## config.mk

```make
export PLATFORM = asap7
export DESIGN_NAME = fifo_rd_stream
export DESIGN_NICKNAME = d
export VERILOG_FILES = /design/src/rtl/fifo_rd_stream.sv
export SDC_FILE = /design/constraint.sdc
export NUM_CORES = 1
export LEC_CHECK = 0
export BUFFER_PORTS_ARGS = -buffer_cell BUFx2_ASAP7_75t_R
export CORE_ASPECT_RATIO = 0.8
export CORE_MARGIN = 1.5
export CORE_UTILIZATION = 35
export CORNER = WC
export DETAILED_ROUTE_END_ITERATION = 8
export PLACE_DENSITY_LB_ADDON = 0.08
export SYNTH_ARGS = -nofsm -noshare
export SYNTH_HDL_FRONTEND = slang
export SYNTH_SLANG_ARGS = --single-unit
```

## constraint.sdc

```tcl
# times in ps, capacitances in fF
create_clock -name rclk -period 400 [get_ports rclk]
set_input_delay 80 -clock rclk [delete_from_list [all_inputs] [get_ports rclk]]
set_output_delay 80 -clock rclk [all_outputs]
set_load 5 [all_outputs]
```

## src/rtl/fifo_rd_stream.sv

```systemverilog
// Read-side output stage of the async FIFO (rclk domain).
// Pulls words from the FIFO memory while it is not empty and presents them
// on a registered valid/ready stream through a 2-entry skid buffer.
// The read request depends only on registered state, rempty and reset,
// never on m_ready, so no combinational path crosses to the pointer logic.
module fifo_rd_stream #(
    parameter int unsigned data_size = 8,
    parameter int unsigned cnt_size  = 16
) (
    input  logic                 rclk,
    input  logic                 rrst,
    input  logic                 rempty,
    input  logic [data_size-1:0] rdata,
    output logic                 rinc,
    output logic                 m_valid,
    output logic [data_size-1:0] m_data,
    input  logic                 m_ready,
    output logic [1:0]           buf_level,
    output logic [cnt_size-1:0]  beat_cnt
);

    // Buffer occupancy doubles as the controller state
    typedef enum logic [1:0] {
        LVL_EMPTY = 2'd0,
        LVL_ONE   = 2'd1,
        LVL_TWO   = 2'd2
    } level_e;

    level_e                state_q, state_d;
    logic [data_size-1:0]  slot0_q, slot0_d;   // head, drives m_data
    logic [data_size-1:0]  slot1_q, slot1_d;   // skid entry
    logic                  m_valid_q, m_valid_d;
    logic [cnt_size-1:0]   beat_cnt_q, beat_cnt_d;

    logic push;
    logic pop;

    // Read request: only registered state, empty flag and reset feed it
    always_comb begin
        push = rrst & ~rempty & (state_q != LVL_TWO);
        pop  = m_valid_q & m_ready;
    end

    // Next-state, slot moves and beat counter
    always_comb begin
        state_d    = state_q;
        slot0_d    = slot0_q;
        slot1_d    = slot1_q;
        beat_cnt_d = beat_cnt_q;

        if (pop) begin
            beat_cnt_d = beat_cnt_q + cnt_size'(1);
        end

        case (state_q)
            LVL_EMPTY: begin
                if (push) begin
                    slot0_d = rdata;
                    state_d = LVL_ONE;
                end
            end
            LVL_ONE: begin
                if (push && pop) begin
                    slot0_d = rdata;
                end else if (push) begin
                    slot1_d = rdata;
                    state_d = LVL_TWO;
                end else if (pop) begin
                    state_d = LVL_EMPTY;
                end
            end
            LVL_TWO: begin
                if (pop) begin
                    slot0_d = slot1_q;
                    state_d = LVL_ONE;
                end
            end
            default: begin
                state_d = LVL_EMPTY;
            end
        endcase

        m_valid_d = (state_d != LVL_EMPTY);
    end

    // State registers with synchronous active-low reset
    always_ff @(posedge rclk) begin
        if (!rrst) begin
            state_q    <= LVL_EMPTY;
            slot0_q    <= '0;
            slot1_q    <= '0;
            m_valid_q  <= 1'b0;
            beat_cnt_q <= '0;
        end else begin
            state_q    <= state_d;
            slot0_q    <= slot0_d;
            slot1_q    <= slot1_d;
            m_valid_q  <= m_valid_d;
            beat_cnt_q <= beat_cnt_d;
        end
    end

    // Output mapping
    always_comb begin
        rinc      = push;
        m_valid   = m_valid_q;
        m_data    = slot0_q;
        buf_level = state_q;
        beat_cnt  = beat_cnt_q;
    end

endmodule
```

### Word-level counts from Yosys, hierarchy flattened

Cells that the tools add are included.
W data, S select, Z words.

* multipliers: 0
* $add $sub $neg: 1
* multiplexer cells: 10
* bitwise operators: 5
* reduce and logical (&&, ||, !) cells: 6
* equality and inequality tests: 6
* $lt $le $gt $ge: 0
* div/mod/pow operators: 0
* shift-type cells: 0

Operators with widths (count)
* $mux W8: 3
* $pmux W8 S3: 1
* $add A16 B1 Y16 const B: 1
* $mux W2: 5
* $ne A2 B2 Y1 const B: 4
* $pmux W2 S3: 1
* $reduce_and A4 Y1: 1
* $and A1 B1 Y1: 3
* $reduce_and A3 Y1: 1
* $reduce_bool A3 Y1: 1
* $eq A2 B1 Y1 const B: 1
* $eq A2 B2 Y1 const B: 1
* $logic_not A2 Y1: 1
* $not A1 Y1: 2
* $reduce_bool A2 Y1: 1
* $logic_and A1 B1 Y1: 1

* memories kept: 0
* register bits: 35
* memory bits (writable): 0
* latch bits: 0
* bits of input ports: 12
* bits in read-only memories: 0

### Logic depth before layout (Yosys ltp)

Gate-level depths: netlist of run 1.

* word-level depth: 7
* mapped depth: 8

### Worst setup path before layout of run 1

No wires, ideal clock.

* path type: register to register
* start: register m_valid_q, in the netlist m_valid
* end: register slot1_q[6]
* buffers on the path: 2
* cell stages (with the launch flop): 7
* arrival time: 348.9 ps
* setup time: 26.9 ps
* slack: 24.2 ps
* cells stage by stage: DFFHQNx1 > INVx2 > AO21x1 > BUFx2 > NOR2x1 > OA211x2 > BUFx6f

* cells in the longest elaborated chain, start to end: 4

RTL lines
* start: declaration: line 32 `logic m_valid_q, m_valid_d;`
* start signal: assignment: line 98 `m_valid_q <= m_valid_d;`
* $and A1 B1 Y1: line 41 `pop = m_valid_q & m_ready;`
* $logic_and A1 B1 Y1: line 63 `if (push && pop) begin`
* $not A1 Y1 (no source line)
* $reduce_and A3 Y1 (no source line)
* end signal: assignment: line 97 `slot1_q <= slot1_d;`
* end: declaration: line 31 `logic [data_size-1:0] slot1_q, slot1_d;`

No other way between the ends.
A chain may end at the register's enable or synchronous reset.

### Final worst setup path of run 1

* start: register state_q[1], in the netlist buf_level[1]
* end: output rinc

* cells in the longest elaborated chain, start to end: 2

RTL lines
* start: declaration: line 29 `level_e state_q, state_d;`
* start signal: assignment: line 95 `state_q <= state_d;`
* $ne A2 B2 Y1: line 40 `push = rrst & ~rempty & (state_q != LVL_TWO);`
* $and A1 B1 Y1: line 40
* end: declaration: line 14 `output logic rinc,`

No other way between the ends.

==> reports/results.ini, run 1 <==
[floorplan]
die_x_um=13.0
initial_core_util_pct=36.0
die_h_um=11.0
rows=29
dieArea_um2=144
placeableCoreArea_um2=78.2
ioPinCount=40

[clock_tree]
clk_path_buf_depth=2
numCtsBuffers=5
insertion_delay_ps=77
clk_pin_slew_worst_paths_ps=52
cts.sinks=35
hold_buffers=0
root_buffer=BUFx2
h-tree-depth=2
cts_tree=built

[routing]
via_count=2121
route.m3.wl_um=262
drc=0
wl_m4_um=36
ant_nets=0
first_pass_iters=4
routed_wl_um=615
drt_iter0_markers=66
wl_m2_um=292
drt-wirelength-per-cell_um=1.89
viasPerCell=6.51

[grt]
grt_pass1_vias=1936
grt_max_degree=46
grt_use_total_pct=5.23
grt_overflow=0
grt_pass1_wl_um=958

[setup_path]
critPathLaunchType=flop
crit_arrival_ps=307
worstSetupPathType=flop to primary output
cpPeakStageDelay_ps=94
critPathRequiredTime_ps=320
cp-end-kind=primary output
worst_path_max_delay_cell=DFFHQNx1
critPathMaxFanout=13
cp_cell_sequence=BUFx6f, OA211x2, BUFx2

[sta]
max_freq_ghz=2.59
final_hold_viol_count=0
tightestPinTransition_ps=99.0
fin_crit_ps=387
slew_violations=0
worst_clock_skew_ps=7.08
fin_crit_sh_pct=96.7
slew-limit-headroom_pct=69.1
setup_viol=0
fin_tns_setup_ps=0

[synth]
yosysSeqAreaShare_pct=36.3
synth-seq-cells=35
synth-simple-area-share_pct=25.6
async_flop_share_pct=0
synth.avg_cell_area_um2=0.120
synth-compound-area-share_pct=22.4
syn_area_um2=28.1
syn-instance-count=234
ys_types=29
synth_comb_area_leader=simple AND/OR/NAND/NOR gates
synth_warnings=1
synth_fa_ha_area_share_pct=0
synth_xor_xnor_area_share_pct=1.71
synthFlopType=DFFHQNx1
syn_nets=246

[pwr]
power_density_nw_per_um2=5210
power_leakage_nw=432
finalPower_mw=0.168
worst_ir_drop_vdd_mv=1.47

[final_layout]
syn_to_final_growth_pct=14.5
final_nets=279
antenna_cells=0
drive_above_1_share_pct=47.4

[place]
dp_hpwl_um=444
io_buffers=39
place_congestion=0.543

[run_status]
run_status=finished, final reports clean

[flow_run]
cap_violations=0

[worst_hold_path]
hold_path_class=input pin to flop

-- kinds of logic after synthesis --
| family | count (synthesis) |
|---|---|
| buf+inv | 63 |
| xor+xnor | 3 |
| simple gates | 75 |
| flops | 35 |
| compound gates | 58 |
-- final timing paths --
check	slack (ps)	from	to	cells after the start
worst min register to register	98	beat_cnt[13]$_SDFFE_PN0P_	beat_cnt[13]$_SDFFE_PN0P_	1
worst min-delay path	36	rrst	beat_cnt[13]$_SDFFE_PN0P_	3
worst max register to register	14	buf_level[1]$_SDFF_PN0_	slot1_q[0]$_SDFFE_PN0P_	7
worst max-delay path	13	buf_level[1]$_SDFF_PN0_	rinc	3
-- repair_timing --
action | 4_1_cts | 5_1_grt
setup buffers | 2 | 1
resized for setup | 2 | 2
hold endpoints to repair | 0 | 0
setup endpoints to repair | 2 | 1
-- cell usage in the layout (no fill, tap or decap), types with 3 or more instances in the layout --
master     n
AND2x2    16
AND3x1     6
AND5x1     6
AO21x1    18
BUFx2     54
DFFHQNx1  35
INVx1     34
INVx2      3
NOR2x1     5
OA211x2   27
OA21x2     6
OAI21x1    3
OR2x2      5
OR3x1     21
OR4x1      5
OR4x2      3
XNOR2x2    3
-- sequential cells by signal (all words and copies together) (netlist names) --
| name | count |
|---|---|
| buf_level | 2 |
| slot1_q | 8 |
| beat_cnt | 16 |
| m_valid | 1 |
| m_data | 8 |
-- cells in the mapped netlist (all sizes together) (2+ instances only) --
library cell	count	area [um^2]
OA21	6	0.612
AND2	16	1.40
NOR2	5	0.437
XNOR2	3	0.481
OAI21	3	0.350
OR5	3	0.379
NOR3	2	0.321
AND4	2	0.219
OR3	21	1.84
OA211	27	3.15
AND5	6	0.700
OR2	5	0.437
DFFHQN	35	10.2
INV	39	1.82
OR4	8	0.860
AO21	18	1.57
AND3	6	0.525
BUF	24	2.11
-- layout make-up --
cell class / count / area, um^2
multi-input cells: 136 / 14.0
flip-flops and latches: 35 / 10.2
fillers: 452 / 46.0
well taps: 58 / 1.69
clock buffers: 8 / 0.714
repair buffers: 50 / 3.78
inverters: 39 / 1.84
-- report_power, final --
group	leakage, nW	internal (mW)	switching [mW]	total (mW)
logic	330	0.0135	0.0176	0.0315
registers	90.3	0.0856	0.00165	0.0873
clock network	10.8	0.0219	0.0271	0.0491
total	432	0.121	0.0464	0.168
-- worst max-delay path: cells and delay by family, from the launching register on --
kind,cells,cell delay [ps]
AOI/OAI and AO/OA,1,50
buffers and inverters,2,86
DFF,1,94
-- metal layers --
metal	track usage [%]	part of all wire (%)
M2	13.1	47
M3	8.90	43
M4	1.76	5.9
M5	1.91	3.6
M6	0	0
M7	0	0
-- stage by stage --
stage | utilization (%) | area (um^2) | hold slack (ps) | instances | setup WS (ps)
final | 41.2 | 32.2 | 36.4 | 326 | 13.3
after global routing | 41.2 | 32.2 | 30.0 | 326 | -0.872
after CTS | 41.0 | 32.1 | 32.7 | 325 | 4.45
after detailed placement | 39.9 | 31.2 | 97.2 | 315 | 21.0
after global placement | 39.9 | 31.2 | 99.2 | 315 | 21.8
after floorplan | - | 28.1 | 87.6 | 234 | 24.2
No activity file was read; power rests on OpenSTA's default activity.
==> run 2: changes to the inputs <==
- PLACE_DENSITY_LB_ADDON: 0.08 -> unset
==> run 2 against run 1 <==
  * Maximum frequency increased by 0.46%
  * Via count shrank 2.1%
  * Die area stayed put
  * Final cell count shrank 0.61%
  * Clock skew is 1.3 ps higher
  * First-iteration DRC count is 20% higher
  * Worst hold slack got worse by 1.1 ps
  * Cell area is 0.50% lower
  * Sequential cell count is the same
  * Critical path type unchanged
==> reports/results.ini, run 2 (synthesis gave the netlist of run 1 again) <==
[grt]
grtUsagem4_pct=1.82
grt_overflow=0
grt_pass1_vias=1836
grt_max_degree=46
grt_use_total_pct=4.90
grt_use_m3_pct=7.64
m2_usage_pct=12.6
top_usage_layer=M2
grt_pass1_wl_um=908

[pwr]
power_density_nw_per_um2=5090
p_sw_share_pct=27.5
switchingPower_mw=0.0449
power_leakage_nw=429
seqPwrFrac_pct=53.5
p_int_mw=0.118
clkPwrFrac_pct=27.7
comb_power_share_pct=18.8
worst_ir_drop_vdd_mv=1.18

[floorplan]
dieArea_um2=144
placeableCoreArea_um2=78.2
initial_core_util_pct=36.0
die_x_um=13.0
rows=29
die_h_um=11.0
ioPinCount=40

[final_layout]
antenna_cells=0
mostFrequentLayoutCell=BUFx2
final_util_pct=41.0
final_cell_mix=BUFx2, INVx1, DFFHQNx1, OA211x2, OR3x1
largest_reg_flops=16
final_nets=277
syn_to_final_growth_pct=13.9
n_fill_cell=412
drive_above_1_share_pct=46.6

[clock_tree]
cts_tree=built
hold_buffers=0
clk_pin_slew_worst_paths_ps=50
h-tree-depth=2
numCtsBuffers=5
insertion_delay_ps=78
root_buffer=BUFx2
cts.sinks=35
clk_path_buf_depth=2

[routing]
drt_iter0_markers=79
ant_nets=0
viasPerCell=6.41
routed_wl_um=572
first_pass_iters=4
via_count=2076
drc=0
drt-wirelength-per-cell_um=1.77

[place]
place_congestion=0.554
dp_hpwl_um=427
io_buffers=39

[flow_run]
cap_violations=0

[setup_path]
critPathRequiredTime_ps=320
cp-end-kind=primary output
crit_arrival_ps=305
critPathLaunchType=flop
worstSetupPathType=flop to primary output
critPathMaxFanout=7

[sta]
setup_viol=0
fin_crit_sh_pct=96.2
max_freq_ghz=2.60
slew-limit-headroom_pct=60.8
slew_violations=0
fin_crit_ps=385
tightestPinTransition_ps=126
final_hold_viol_count=0
fin_tns_setup_ps=0
worst_clock_skew_ps=8.37
rsz0062_at_grt=false

[worst_hold_path]
hold_path_class=input pin to flop

[run_status]
run_status=finished, final reports clean

==> run 2: cell count changes in the layout (fill, tap and decap cells not counted), sizes merged <==
cell	previous run	this run
BUF	58	56
==> run 2: power groups by stage <==
stage	clock network [mW]	registers (mW)	logic [mW]
floorplan	0	0.0909	0.0255
global placement	0	0.0910	0.0297
detailed placement	0	0.0910	0.0298
CTS	0.0457	0.0873	0.0305
global route	0.0483	0.0875	0.0324
finish	0.0451	0.0873	0.0307
==> run 2: layout make-up <==
class	instances	area, um^2	share of cell area (%)
Clock buffer	8	0.671	2.09
Inverter	39	1.82	5.68
Multi-Input combinational cell	136	14.0	43.7
Sequential cell	35	10.2	31.8
Tap cell	58	1.69	5.28
Timing Repair Buffer	48	3.67	11.5
==> run 2: worst max-delay path: stages, from the launching register on <==
cell	delay [ps]
DFFHQNx1	100
BUFx6f	40
OA211x2	48
BUFx3	38
==> run 2: worst paths after layout <==
path / start / endpoint / slack (ps) / cells past startpoint
worst max register to register: m_valid$_SDFF_PN0_ / slot1_q[3]$_SDFFE_PN0P_ / 26 / 4
worst max-delay path: buf_level[1]$_SDFF_PN0_ / rinc / 15 / 3
worst min register to register: beat_cnt[13]$_SDFFE_PN0P_ / beat_cnt[13]$_SDFFE_PN0P_ / 98 / 1
worst min-delay path: rrst / beat_cnt[14]$_SDFFE_PN0P_ / 35 / 3
==> run 2: routing by layer <==
metal	wire [um]	up-vias
M5	27	0
M3	236	102
M7	0	-
M4	42	29
M6	0	0
M2	265	1080
M1	-	865
==> run 2: per-stage QoR <==
| step | hold slack [ps] | power [mW] | worst slack [ps] | cells | instance area [um^2] |
|---|---|---|---|---|---|
| 2_1_floorplan | 87.6 | 0.116 | 24.2 | 234 | 28.1 |
| 3_3_place_gp | 98.0 | 0.121 | 24.0 | 313 | 31.1 |
| 3_5_place_dp | 96.4 | 0.121 | 22.2 | 313 | 31.1 |
| 4_1_cts | 34.3 | 0.164 | 0.370 | 322 | 31.9 |
| 5_1_grt | 30.4 | 0.168 | 1.02 | 324 | 32.1 |
| 6_report | 35.3 | 0.163 | 15.1 | 324 | 32.1 |
==> run 2: timing repair <==
item / CTS / global route
setup buffers: 1 / 2
setup endpoints to repair: 2 / 2
hold endpoints to repair: 0 / 0
resized for setup: 3 / 2
==> run 3: changes to the inputs <==
- PLACE_DENSITY: unset -> 0.68
- clock period: 400 -> 390 ps (I/O delays scaled with it)
==> run 3 against run 2 <==
  * Combinational power rose by 5%
  * Non-clock buffer count rose by 6
  * Critical path type unchanged
  * Core utilization rose by 0.65 points
  * First-iteration DRC count fell by 59%
  * Register-to-register slack got worse by 6 ps
  * Sequential share of layout area fell by 0.50 points
  * Sequential cell count did not move
==> reports/results.ini, run 3 (synthesis gave the netlist of run 1 again) <==
[setup_path]
crit_arrival_ps=300
reg2reg_slack_ps=20
r2r_cells=4
critPathLaunchType=flop
critPathMaxFanout=7
critPathRequiredTime_ps=312
cp-end-kind=primary output
worstSetupPathType=flop to primary output

[sta]
worst_clock_skew_ps=7.77
setup_viol=0
max_freq_ghz=2.65
slew-limit-headroom_pct=71.2
final_hold_viol_count=0
fin_tns_setup_ps=0
whs_ps=38.4
rsz0062_at_grt=false
slew_violations=0
fin_crit_ps=378
fin_crit_sh_pct=96.9
tightestPinTransition_ps=92.1

[routing]
first_pass_iters=3
viasPerCell=6.55
drt_iter0_markers=32
drt-wirelength-per-cell_um=1.74
drc=0
ant_nets=0
via_count=2154
routed_wl_um=572

[final_layout]
n_fill_cell=432
mostFrequentLayoutCell=BUFx2
seqCellArea_um2=10.2
multi_input_area_um2=14.0
largest_reg_flops=16
final_cell_mix=BUFx2, DFFHQNx1, INVx1, OA211x2, OR3x1
final_nets=283
antenna_cells=0
syn_to_final_growth_pct=15.8
drive_above_1_share_pct=48.0

[clock_tree]
root_buffer=BUFx2
clk_path_buf_depth=2
clk_pin_slew_worst_paths_ps=49
hold_buffers=0
cts_tree=built
numCtsBuffers=5
insertion_delay_ps=76
cts.sinks=35
h-tree-depth=2

[floorplan]
placeableCoreArea_um2=78.2
ioPinCount=40
dieArea_um2=144
rows=29
initial_core_util_pct=36.0
die_x_um=13.0
die_h_um=11.0

[run_status]
run_status=finished, final reports clean

[pwr]
power_leakage_nw=440
worst_ir_drop_vdd_mv=1.36
power_density_nw_per_um2=5230
finalPower_mw=0.170

[grt]
top_usage_layer=M2
grt_overflow=0
grtUsagem4_pct=1.43
grt_use_m3_pct=8.93
grt_pass1_wl_um=912
grt_use_total_pct=4.88
m2_usage_pct=11.5
grt_max_degree=46
grt_pass1_vias=1913

[flow_run]
cap_violations=0

[worst_hold_path]
hold_path_class=input pin to flop
min_path_cells=3

[place]
place_congestion=0.543
dp_hpwl_um=437
io_buffers=39

-- run 3: through the flow --
step | std cells | worst slack (ps) | instance area (um^2) | utilization (%)
floorplan | 234 | 14.2 | 28.1 | -
global placement | 317 | 27.1 | 31.4 | 40.2
detailed placement | 317 | 23.6 | 31.4 | 40.2
CTS | 326 | 3.69 | 32.4 | 41.4
global route | 329 | 0.991 | 32.6 | 41.6
finish | 329 | 12.3 | 32.6 | 41.6
-- run 3: where the power goes --
group | internal [mW] | leakage, nW | switching (mW)
registers | 0.0878 | 90.3 | 0.00169
clock network | 0.0223 | 10.8 | 0.0262
logic | 0.0143 | 339 | 0.0176
-- run 3: timing repair --
action | 4_1_cts | 5_1_grt
gates cloned | 0 | 0
gates resized for setup | 3 | 0
endpoints found under the setup margin | 2 | 1
pin swaps | 0 | 0
setup buffers | 2 | 3
-- run 3: layer usage --
layer | vias up | wire [um]
M1 | 876 | -
M2 | 1114 | 238
M3 | 126 | 264
M4 | 38 | 42
M5 | 0 | 26
M6 | 0 | 0
M7 | - | 0
-- run 3: area by class of cell --
class,count,area share (%)
tap,58,5.19
sequential,35,31.3
inverter,39,5.64
clock buffer,7,2.10
multi-input combinational,136,43.0
timing repair buffer,54,12.8
-- run 3: path summary, 6_finish.rpt --
check	end	startpoint
setup / recovery	rinc	buf_level[0]$_SDFF_PN0_
setup reg to reg	beat_cnt[14]$_SDFFE_PN0P_	beat_cnt[4]$_SDFFE_PN0P_
hold reg to reg	beat_cnt[13]$_SDFFE_PN0P_	beat_cnt[13]$_SDFFE_PN0P_
hold / removal	beat_cnt[11]$_SDFFE_PN0P_	rrst
-- run 3: critical path, cell delays in order, from the launching register on --
cell	delay [ps]
DFFHQNx1	95
INVx2	30
OA211x2	54
BUFx2	44
